===== src/rtl/lcd_timing_pkg.sv =====
// Shared types, default panel constants (AT043TN25, 480x272) and phase decode
// for the LCD raster timing generator.
package lcd_timing_pkg;

  typedef enum logic [1:0] {
    PH_SYNC,
    PH_BP,
    PH_ACTIVE,
    PH_FP
  } phase_e;

  localparam int unsigned DEF_H_ACTIVE = 480;
  localparam int unsigned DEF_H_FP     = 0;
  localparam int unsigned DEF_H_SYNC   = 41;
  localparam int unsigned DEF_H_BP     = 4;
  localparam int unsigned DEF_V_ACTIVE = 272;
  localparam int unsigned DEF_V_FP     = 0;
  localparam int unsigned DEF_V_SYNC   = 10;
  localparam int unsigned DEF_V_BP     = 8;

  // Zero-length porches fall through naturally: their range is empty.
  function automatic phase_e phase_of(input int unsigned cnt,
                                      input int unsigned sync,
                                      input int unsigned bp,
                                      input int unsigned active);
    if (cnt < sync)                    return PH_SYNC;
    else if (cnt < sync + bp)          return PH_BP;
    else if (cnt < sync + bp + active) return PH_ACTIVE;
    else                               return PH_FP;
  endfunction

endpackage


===== src/rtl/lcd_timing_axis.sv =====
// One raster axis: modulo-TOTAL counter with advance/wrap chaining and phase decode.
module lcd_timing_axis
  import lcd_timing_pkg::*;
#(
  parameter  int unsigned TOTAL  = 525,
  parameter  int unsigned SYNC   = DEF_H_SYNC,
  parameter  int unsigned BP     = DEF_H_BP,
  parameter  int unsigned ACTIVE = DEF_H_ACTIVE,
  parameter  int unsigned INIT   = 0,
  localparam int unsigned CNT_W  = $clog2(TOTAL)
) (
  input  logic             clk_i,
  input  logic             rst_ni,
  input  logic             adv_i,
  output logic [CNT_W-1:0] cnt_o,
  output phase_e           phase_o,
  output logic             wrap_o
);

  localparam logic [CNT_W-1:0] LAST   = CNT_W'(TOTAL - 1);
  localparam logic [CNT_W-1:0] INIT_V = CNT_W'(INIT);

  if (INIT >= TOTAL) begin : g_bad_init
    $error("lcd_timing_axis: INIT must be below TOTAL");
  end

  logic [CNT_W-1:0] cnt_q, cnt_d;

  always_comb begin
    wrap_o = adv_i && (cnt_q == LAST);
    cnt_d  = cnt_q;
    if (adv_i) begin
      cnt_d = wrap_o ? '0 : cnt_q + 1'b1;
    end
  end

  always_ff @(posedge clk_i or negedge rst_ni) begin
    if (!rst_ni) cnt_q <= INIT_V;
    else         cnt_q <= cnt_d;
  end

  assign cnt_o   = cnt_q;
  assign phase_o = phase_of(32'(cnt_q), SYNC, BP, ACTIVE);

endmodule


===== src/rtl/lcd_timing_gen.sv =====
// Parallel-RGB LCD raster timing generator: registered HSYNC/VSYNC/DE/pulses and
// active-area coordinates running LEAD cycles ahead of DE.
module lcd_timing_gen
  import lcd_timing_pkg::*;
#(
  parameter  int unsigned H_ACTIVE = DEF_H_ACTIVE,
  parameter  int unsigned H_FP     = DEF_H_FP,
  parameter  int unsigned H_SYNC   = DEF_H_SYNC,
  parameter  int unsigned H_BP     = DEF_H_BP,
  parameter  int unsigned V_ACTIVE = DEF_V_ACTIVE,
  parameter  int unsigned V_FP     = DEF_V_FP,
  parameter  int unsigned V_SYNC   = DEF_V_SYNC,
  parameter  int unsigned V_BP     = DEF_V_BP,
  parameter  bit          SYNC_POL = 1'b0,
  parameter  int unsigned LEAD     = 1,
  localparam int unsigned COL_W    = (H_ACTIVE > 1) ? $clog2(H_ACTIVE) : 1,
  localparam int unsigned ROW_W    = (V_ACTIVE > 1) ? $clog2(V_ACTIVE) : 1
) (
  input  logic             i_clk,
  input  logic             i_rst_n,
  input  logic             i_enable,
  output logic             o_hsync,
  output logic             o_vsync,
  output logic             o_de,
  output logic             o_line_start,
  output logic             o_frame_start,
  output logic [COL_W-1:0] o_col,
  output logic [ROW_W-1:0] o_row
);

  localparam int unsigned H_TOTAL = H_SYNC + H_BP + H_ACTIVE + H_FP;
  localparam int unsigned V_TOTAL = V_SYNC + V_BP + V_ACTIVE + V_FP;
  localparam int unsigned H_OFF   = H_SYNC + H_BP;
  localparam int unsigned V_OFF   = V_SYNC + V_BP;
  localparam int unsigned HC_W    = $clog2(H_TOTAL);
  localparam int unsigned VC_W    = $clog2(V_TOTAL);

  if (H_ACTIVE == 0 || V_ACTIVE == 0 || H_SYNC == 0 || V_SYNC == 0) begin : g_bad_size
    $error("lcd_timing_gen: ACTIVE and SYNC widths must be non-zero");
  end
  if (LEAD >= H_TOTAL || LEAD > 7) begin : g_bad_lead
    $error("lcd_timing_gen: LEAD must be 0..7 and below H_TOTAL");
  end

  logic [HC_W-1:0] h_cnt, hla_cnt;
  logic [VC_W-1:0] v_cnt, vla_cnt;
  phase_e          h_ph, v_ph, hla_ph, vla_ph;
  logic            h_wrap, v_wrap, hla_wrap, vla_wrap;

  lcd_timing_axis #(
    .TOTAL(H_TOTAL), .SYNC(H_SYNC), .BP(H_BP), .ACTIVE(H_ACTIVE), .INIT(0)
  ) u_h_axis (
    .clk_i(i_clk), .rst_ni(i_rst_n), .adv_i(i_enable),
    .cnt_o(h_cnt), .phase_o(h_ph), .wrap_o(h_wrap)
  );

  lcd_timing_axis #(
    .TOTAL(V_TOTAL), .SYNC(V_SYNC), .BP(V_BP), .ACTIVE(V_ACTIVE), .INIT(0)
  ) u_v_axis (
    .clk_i(i_clk), .rst_ni(i_rst_n), .adv_i(h_wrap),
    .cnt_o(v_cnt), .phase_o(v_ph), .wrap_o(v_wrap)
  );

  // Look-ahead pair: same counters preset LEAD ahead, so the carry into the
  // row counter happens LEAD cycles early without any delay line.
  lcd_timing_axis #(
    .TOTAL(H_TOTAL), .SYNC(H_SYNC), .BP(H_BP), .ACTIVE(H_ACTIVE), .INIT(LEAD)
  ) u_hla_axis (
    .clk_i(i_clk), .rst_ni(i_rst_n), .adv_i(i_enable),
    .cnt_o(hla_cnt), .phase_o(hla_ph), .wrap_o(hla_wrap)
  );

  lcd_timing_axis #(
    .TOTAL(V_TOTAL), .SYNC(V_SYNC), .BP(V_BP), .ACTIVE(V_ACTIVE), .INIT(0)
  ) u_vla_axis (
    .clk_i(i_clk), .rst_ni(i_rst_n), .adv_i(hla_wrap),
    .cnt_o(vla_cnt), .phase_o(vla_ph), .wrap_o(vla_wrap)
  );

  logic unused_wraps;
  assign unused_wraps = &{1'b0, v_wrap, vla_wrap};

  logic             hs_q, hs_d, vs_q, vs_d, de_q, de_d, ls_q, ls_d, fs_q, fs_d;
  logic [COL_W-1:0] col_q, col_d;
  logic [ROW_W-1:0] row_q, row_d;

  always_comb begin
    hs_d  = (h_ph == PH_SYNC) ? SYNC_POL : ~SYNC_POL;
    vs_d  = (v_ph == PH_SYNC) ? SYNC_POL : ~SYNC_POL;
    de_d  = (h_ph == PH_ACTIVE) && (v_ph == PH_ACTIVE);
    ls_d  = (h_cnt == '0);
    fs_d  = (h_cnt == '0) && (v_cnt == '0);
    col_d = '0;
    row_d = '0;
    if (hla_ph == PH_ACTIVE) col_d = COL_W'(32'(hla_cnt) - H_OFF);
    if (vla_ph == PH_ACTIVE) row_d = ROW_W'(32'(vla_cnt) - V_OFF);
  end

  always_ff @(posedge i_clk or negedge i_rst_n) begin
    if (!i_rst_n) begin
      hs_q  <= ~SYNC_POL;
      vs_q  <= ~SYNC_POL;
      de_q  <= 1'b0;
      ls_q  <= 1'b0;
      fs_q  <= 1'b0;
      col_q <= '0;
      row_q <= '0;
    end else if (i_enable) begin
      hs_q  <= hs_d;
      vs_q  <= vs_d;
      de_q  <= de_d;
      ls_q  <= ls_d;
      fs_q  <= fs_d;
      col_q <= col_d;
      row_q <= row_d;
    end
  end

  assign o_hsync       = hs_q;
  assign o_vsync       = vs_q;
  assign o_de          = de_q;
  assign o_line_start  = ls_q;
  assign o_frame_start = fs_q;
  assign o_col         = col_q;
  assign o_row         = row_q;

endmodule


===== config.mk =====
export PLATFORM = asap7
export DESIGN_NAME = lcd_timing_gen
export DESIGN_NICKNAME = d
export VERILOG_FILES = /design/src/rtl/lcd_timing_pkg.sv /design/src/rtl/lcd_timing_axis.sv /design/src/rtl/lcd_timing_gen.sv
export SDC_FILE = /design/constraint.sdc
export NUM_CORES = 1
export LEC_CHECK = 0
export ABC_AREA = 1
export ABC_CLOCK_PERIOD_IN_PS = 471
export BUFFER_PORTS_ARGS = -buffer_cell BUFx2_ASAP7_75t_R
export CORE_UTILIZATION = 30
export CORNER = TC
export CTS_CLUSTER_DIAMETER = 20
export DETAILED_ROUTE_END_ITERATION = 12
export GPL_TIMING_DRIVEN = 0
export SYNTH_ARGS = -nofsm -noshare
export SYNTH_HDL_FRONTEND = slang
export SYNTH_SLANG_ARGS = --single-unit

===== constraint.sdc =====
# times in ps, capacitances in fF
create_clock -name i_clk -period 471 [get_ports i_clk]
set_input_delay 141.3 -clock i_clk [delete_from_list [all_inputs] [get_ports i_clk]]
set_output_delay 141.3 -clock i_clk [all_outputs]
set_load 1 [all_outputs]

# Word-level counts from Yosys, hierarchy flattened

Cells that the tools add are included.

Register bits after elaboration: 61
Bits of input ports: 3
Word-level logic and storage cells: 67

Add/subtract/negate cells: 6
Order comparisons: 12
Equal/unequal tests: 8
Mux-type cells: 20
Reduce and logical (&&, ||, !) cells: 10

Operators by type and width:

| kind                  | number |
|---|---|
| $lt 10x6->1 const B   | 4 |
| $mux 9                | 4 |
| $add 10x1->10 const B | 2 |
| $eq 10x10->1 const B  | 2 |
| $lt 10x10->1 const B  | 2 |
| $mux 10               | 2 |
| $add 9x1->9 const B   | 2 |
| $eq 9x9->1 const B    | 2 |
| $lt 9x4->1 const B    | 2 |
| $lt 9x5->1 const B    | 2 |
| $lt 9x9->1 const B    | 2 |
| $mux 2                | 8 |
| $logic_not 10->1      | 1 |
| $logic_not 9->1       | 1 |
| $sub 9x5->9 const B   | 1 |
| $sub 9x6->9 const B   | 1 |
| $eq 2x2->1 const B    | 4 |
| $logic_and 1x1->1     | 6 |
| $mux 1                | 6 |
| $logic_not 2->1       | 2 |

# Logic depth before layout (Yosys ltp)

Depth in word-level cells: 6
Depth in mapped cells: 9

# Hierarchy

From an unflattened synthesis, not the netlist that was laid out.

Cells, all modules: 434
Area total of the unflattened synthesis: 60.988 um2

By module, submodules not included:

| module                          | instances | cells each | area each (um2) | sequential area each (um2) |
|---|---|---|---|---|
| lcd_timing_gen                  | 1         | 160        | 21.272          | 8.719 |
| lcd_timing_axis at u_h_axis ... | 2         | 76         | 10.308          | 3.791 |
| lcd_timing_axis at u_v_axis ... | 2         | 61         | 9.550           | 3.412 |

# Worst setup path before layout

Ideal clock, no wire load.

Path kind: in2reg
From: in i_enable
To: reg u_v_axis.cnt_q[8] (netlist: u_v_axis.cnt_o[8])
Library setup time: 28.5 ps
Data arrival time: 294.7 ps
Slack: 147.8 ps
Stages: 7
Cells stage by stage: BUFx3 NAND2x1 NOR3x1 BUFx3 NAND2x1 OAI21x1 OAI21x1

Longest elaborated chain between the ends: 3

Ends and longest elaborated chain:

| what                 | line                  | text |
|---|---|---|
| from (decl)          | lcd_timing_gen.sv:21  | `input logic i_enable,` |
| $logic_and 1x1->1 *  | lcd_timing_axis.sv:30 | `wrap_o = adv_i && (cnt_q == LAST);` |
| $logic_and 1x1->1    | lcd_timing_axis.sv:30 |  |
| $mux 9               | lcd_timing_axis.sv:33 | `cnt_d = wrap_o ? '0 : cnt_q + 1'b1;` |
| to (signal assigned) | lcd_timing_axis.sv:39 | `else cnt_q <= cnt_d;` |
| to (decl)            | lcd_timing_axis.sv:27 | `logic [CNT_W-1:0] cnt_q, cnt_d;` |

Every way passes the cells marked *; elsewhere a longest branch is shown, timed or not.
A chain may end at the register's enable or synchronous reset.

# Worst setup path in the final report

From: reg fs_q (netlist: o_frame_start)
To: out o_frame_start

RTL lines:

| what                   | line                  | text |
|---|---|---|
| from (decl)            | lcd_timing_gen.sv:83  | `logic hs_q, hs_d, vs_q, vs_d, de_q, de_d, ls_q, ls_d, fs_q, fs_d;` |
| from (signal assigned) | lcd_timing_gen.sv:113 | `fs_q <= fs_d;` |
| to (decl)              | lcd_timing_gen.sv:26  | `output logic o_frame_start,` |

No word-level cell between the ends.

==> flow_metrics.tcl <==
set metrics [dict create \
    dp_hpwl_um 722.6 \
    nets 510 \
    grtUsagem2 0.1073 \
    cts_tree "built" \
    fin_cells 611 \
    rr_endpoint "o_col[7]$_DFFE_PN0P_" \
    antenna-diode-count 0 \
    wl_um 970 \
    seq_area_frac_synth 0.4102 \
    clk_path_buf_depth 2 \
    grtUsagem3 0.1053 \
    track_usage 0.05082 \
    overflow 0 \
    r2r-start "u_hla_axis.cnt_o[0]$_DFFE_PN1P_" \
    cts.repair.resized 0 \
    r2r_slack_ps 188 \
    endpoint "o_frame_start" \
    grt_max_degree 62 \
    crit_arrival_ps 161 \
    critical_path_class "reg -> out" \
    cts.sinks 61 \
    seqPwrFrac 0.391 \
    antenna_left 0 \
    place.gp.congestion 0.5158 \
    die-area_sq_um 246.7 \
    clkPwrFrac 0.258 \
    crit_fanout 2 \
    fmax_mhz 3306 \
    internal_power_mw 0.3005 \
    switchingPower_mw 0.1685 \
    grt_pass1_vias 3428 \
    end_kind "output pin" \
    post-cts-setup-buffers 0 \
    dp_cells 596 \
    irDropWorstVdd_uv 1680 \
    cp-startpoint "o_frame_start$_DFFE_PN0P_" \
    ctsHoldBuffers 0 \
    cp_slowest_cell "DFFASRHQNx1" \
    period_needed_ps 302.4 \
    netlist_area_sq_um 56.37 \
    rows 50 \
    status "completed" \
    tightest_slew_ps 279.9 \
    synth-seq-cells 61 \
    power_density_nw_per_um2 7159 \
    drtPass1Iterations 4 \
    critPathMaxStageDelay_ps 67 \
    root_buffer "BUFx4" \
    syn_inst 411 \
    setup_viol 0 \
    critical_path.cell_chain "INVx1 > BUFx2" \
    grt_util_m4 0.01379 \
    clock_latency_ps 61 \
    clock_skew_ps 3.431 \
    clkTransAtPathRegs_ps 20 \
    startpoint_type "flip-flop" \
    drive_above_1_share 0.2211 \
    drc 0 \
    tns_ps 0 \
    die_w_um 15.71 \
    cp_data_required_time_ps 330 \
    finalCritPeriodShare 0.6421 \
    pwr-share-comb 0.351 \
    rsz0062_at_grt "false" \
    maxSlewViolCount 0 \
    reg2regPathDepth 6 \
    syn2layout_area_growth_pct 16.24 \
    hold_ws_ps 58.01 \
    dieHeight_um 15.71 \
    cts-htree-levels 3 \
    slew_headroom 0.1255 \
    min_path_type "reg -> reg" \
    finalHoldViolCount 0 \
    synth_warnings 1 \
    wl_per_cell_um 1.588 \
    swShare 0.3593 \
    synthDistinctLibCells 33 \
    vias_per_cell 5.871 \
    syn_area_per_cell_sq_um 0.1371 \
    grt_first_pass_wirelength_mm 1.607 \
    place.port_buffers 25 \
    final_core_util 0.3553 \
    detailroute.via_count 3587 \
    drtIter0Drc 103 \
    leakage_nw 47.38 \
    top_usage_layer "M2" \
    io_pins 26 \
    start_util 0.3056 \
    core-area_sq_um 184.4 \
    cap_viol_max_count 0 \
    cts-buffers-inserted 9 \
]
## stage by stage
stage | setup slack [ps] | power (mW) | cell area [sq um]
after detailed placement | 101.9 | 0.3525 | 63.73
final | 168.6 | 0.4691 | 65.52
after CTS | 164.3 | 0.4739 | 65.52
after floorplan | 147.8 | 0.3233 | 58.99
after global routing | 157.3 | 0.4890 | 65.52
after global placement | 101.8 | 0.3512 | 63.73
## power by group through the flow
| stage | Combinational, mW | Clock, mW | Sequential, mW |
|---|---|---|---|
| 6_report | 0.164 | 0.121 | 0.184 |
| 5_1_grt | 0.174 | 0.130 | 0.186 |
| 4_1_cts | 0.166 | 0.124 | 0.184 |
| 3_5_place_dp | 0.165 | 0 | 0.187 |
| 3_3_place_gp | 0.164 | 0 | 0.187 |
| 2_1_floorplan | 0.139 | 0 | 0.184 |
## cells by family after synthesis
group	count (synthesis)	share of synthesized area
AOI/OAI and AO/OA	73	0.1505
buffers and inverters	84	0.07734
DFF	61	0.4102
xor gates and xnor gates	22	0.06260
other	1	0.0007760
and+or+nand+nor	170	0.2985
## worst min-delay path by stage
stage,start,end,slack [ps],depth (start not counted)
finish,o_row[3]$_DFFE_PN0P_,o_row[3]$_DFFE_PN0P_,58,1
CTS,o_row[3]$_DFFE_PN0P_,o_row[3]$_DFFE_PN0P_,58,1
detailed placement,o_row[3]$_DFFE_PN0P_,o_row[3]$_DFFE_PN0P_,59,1
global route,o_frame_start$_DFFE_PN0P_,o_frame_start$_DFFE_PN0P_,59,1
global placement,o_line_start$_DFFE_PN0P_,o_line_start$_DFFE_PN0P_,58,1
floorplan,o_line_start$_DFFE_PN0P_,o_line_start$_DFFE_PN0P_,55,1
## flip-flops by register name, summed over array words and instances, names as in the netlist
register and cells:
o_de 1, o_line_start 1, o_frame_start 1, o_vsync 1, o_col 9, u_h_axis.cnt_o 10, o_row 9, u_hla_axis.cnt_o 10
u_vla_axis.cnt_o 9, o_hsync 1, u_v_axis.cnt_o 9
## cells in the mapped netlist
| library cell | number | share of area |
|---|---|---|
| DFFASRHQNx1 | 61 | 0.41 |
| AND2x4 | 1 | 0.0026 |
| INVx2 | 4 | 0.0041 |
| AO22x1 | 1 | 0.0023 |
| OR2x2 | 1 | 0.0016 |
| INVx1 | 69 | 0.054 |
| BUFx6f | 1 | 0.0026 |
| XNOR2x2 | 2 | 0.0057 |
| AO21x1 | 11 | 0.017 |
| OR3x1 | 9 | 0.014 |
| AOI21x1 | 13 | 0.027 |
| NAND2x1 | 58 | 0.090 |
| NAND2x2 | 4 | 0.010 |
| OA211x2 | 2 | 0.0041 |
| NOR2x2 | 4 | 0.010 |
| OA21x2 | 7 | 0.013 |
| BUFx2 | 6 | 0.0078 |
| NOR3x1 | 8 | 0.023 |
| XOR2x2 | 20 | 0.057 |
| OAI22x1 | 8 | 0.021 |
| BUFx12f | 1 | 0.0047 |
| TIEHIx1 | 1 | 0.00078 |
| AND4x1 | 5 | 0.0091 |
| NAND3x2 | 1 | 0.0052 |
| AND2x2 | 16 | 0.025 |
| AOI211x1 | 2 | 0.0062 |
| NAND3x1 | 7 | 0.020 |
| NOR2x1 | 41 | 0.064 |
| AND3x1 | 11 | 0.017 |
| BUFx3 | 3 | 0.0047 |
| OAI21x1 | 28 | 0.058 |
| OR4x1 | 4 | 0.0072 |
| AOI22x1 | 1 | 0.0026 |
## worst max-delay path: cells and delay by family (launching register included)
kind,cells,cell delay [ps]
buf+inv,2,33
flops,1,67
## layout by cell type, fill, tap and decap left out, types with 7 or more instances in the layout
cell / instances
NOR2x1: 41
OAI21x1: 28
BUFx4: 9
AND2x2: 16
BUFx2: 33
XOR2x2: 20
OA21x2: 7
NAND3x1: 7
NOR3x1: 8
OAI22x1: 8
OR3x1: 9
INVx1: 69
NAND2x1: 58
AND3x1: 11
AOI21x1: 13
DFFASRHQNx1: 61
AO21x1: 11
TIEHIx1: 61
## layer usage
metal	vias to the layer above	wire, um
M7	-	0
M6	0	0
M5	0	30
M4	35	48
M3	117	504
M2	2014	387
M1	1421	-
## layout make-up
type	count	area, sq um
plain buffers	11	1.108
clock buffers	15	1.793
fillers	883	118.9
inverters	73	3.251
multi-input cells	265	28.84
flip-flops and latches	61	23.12
well taps	100	2.916
tie cells	61	2.668
repair buffers	25	1.823
(Power assumes the default switching activity.)
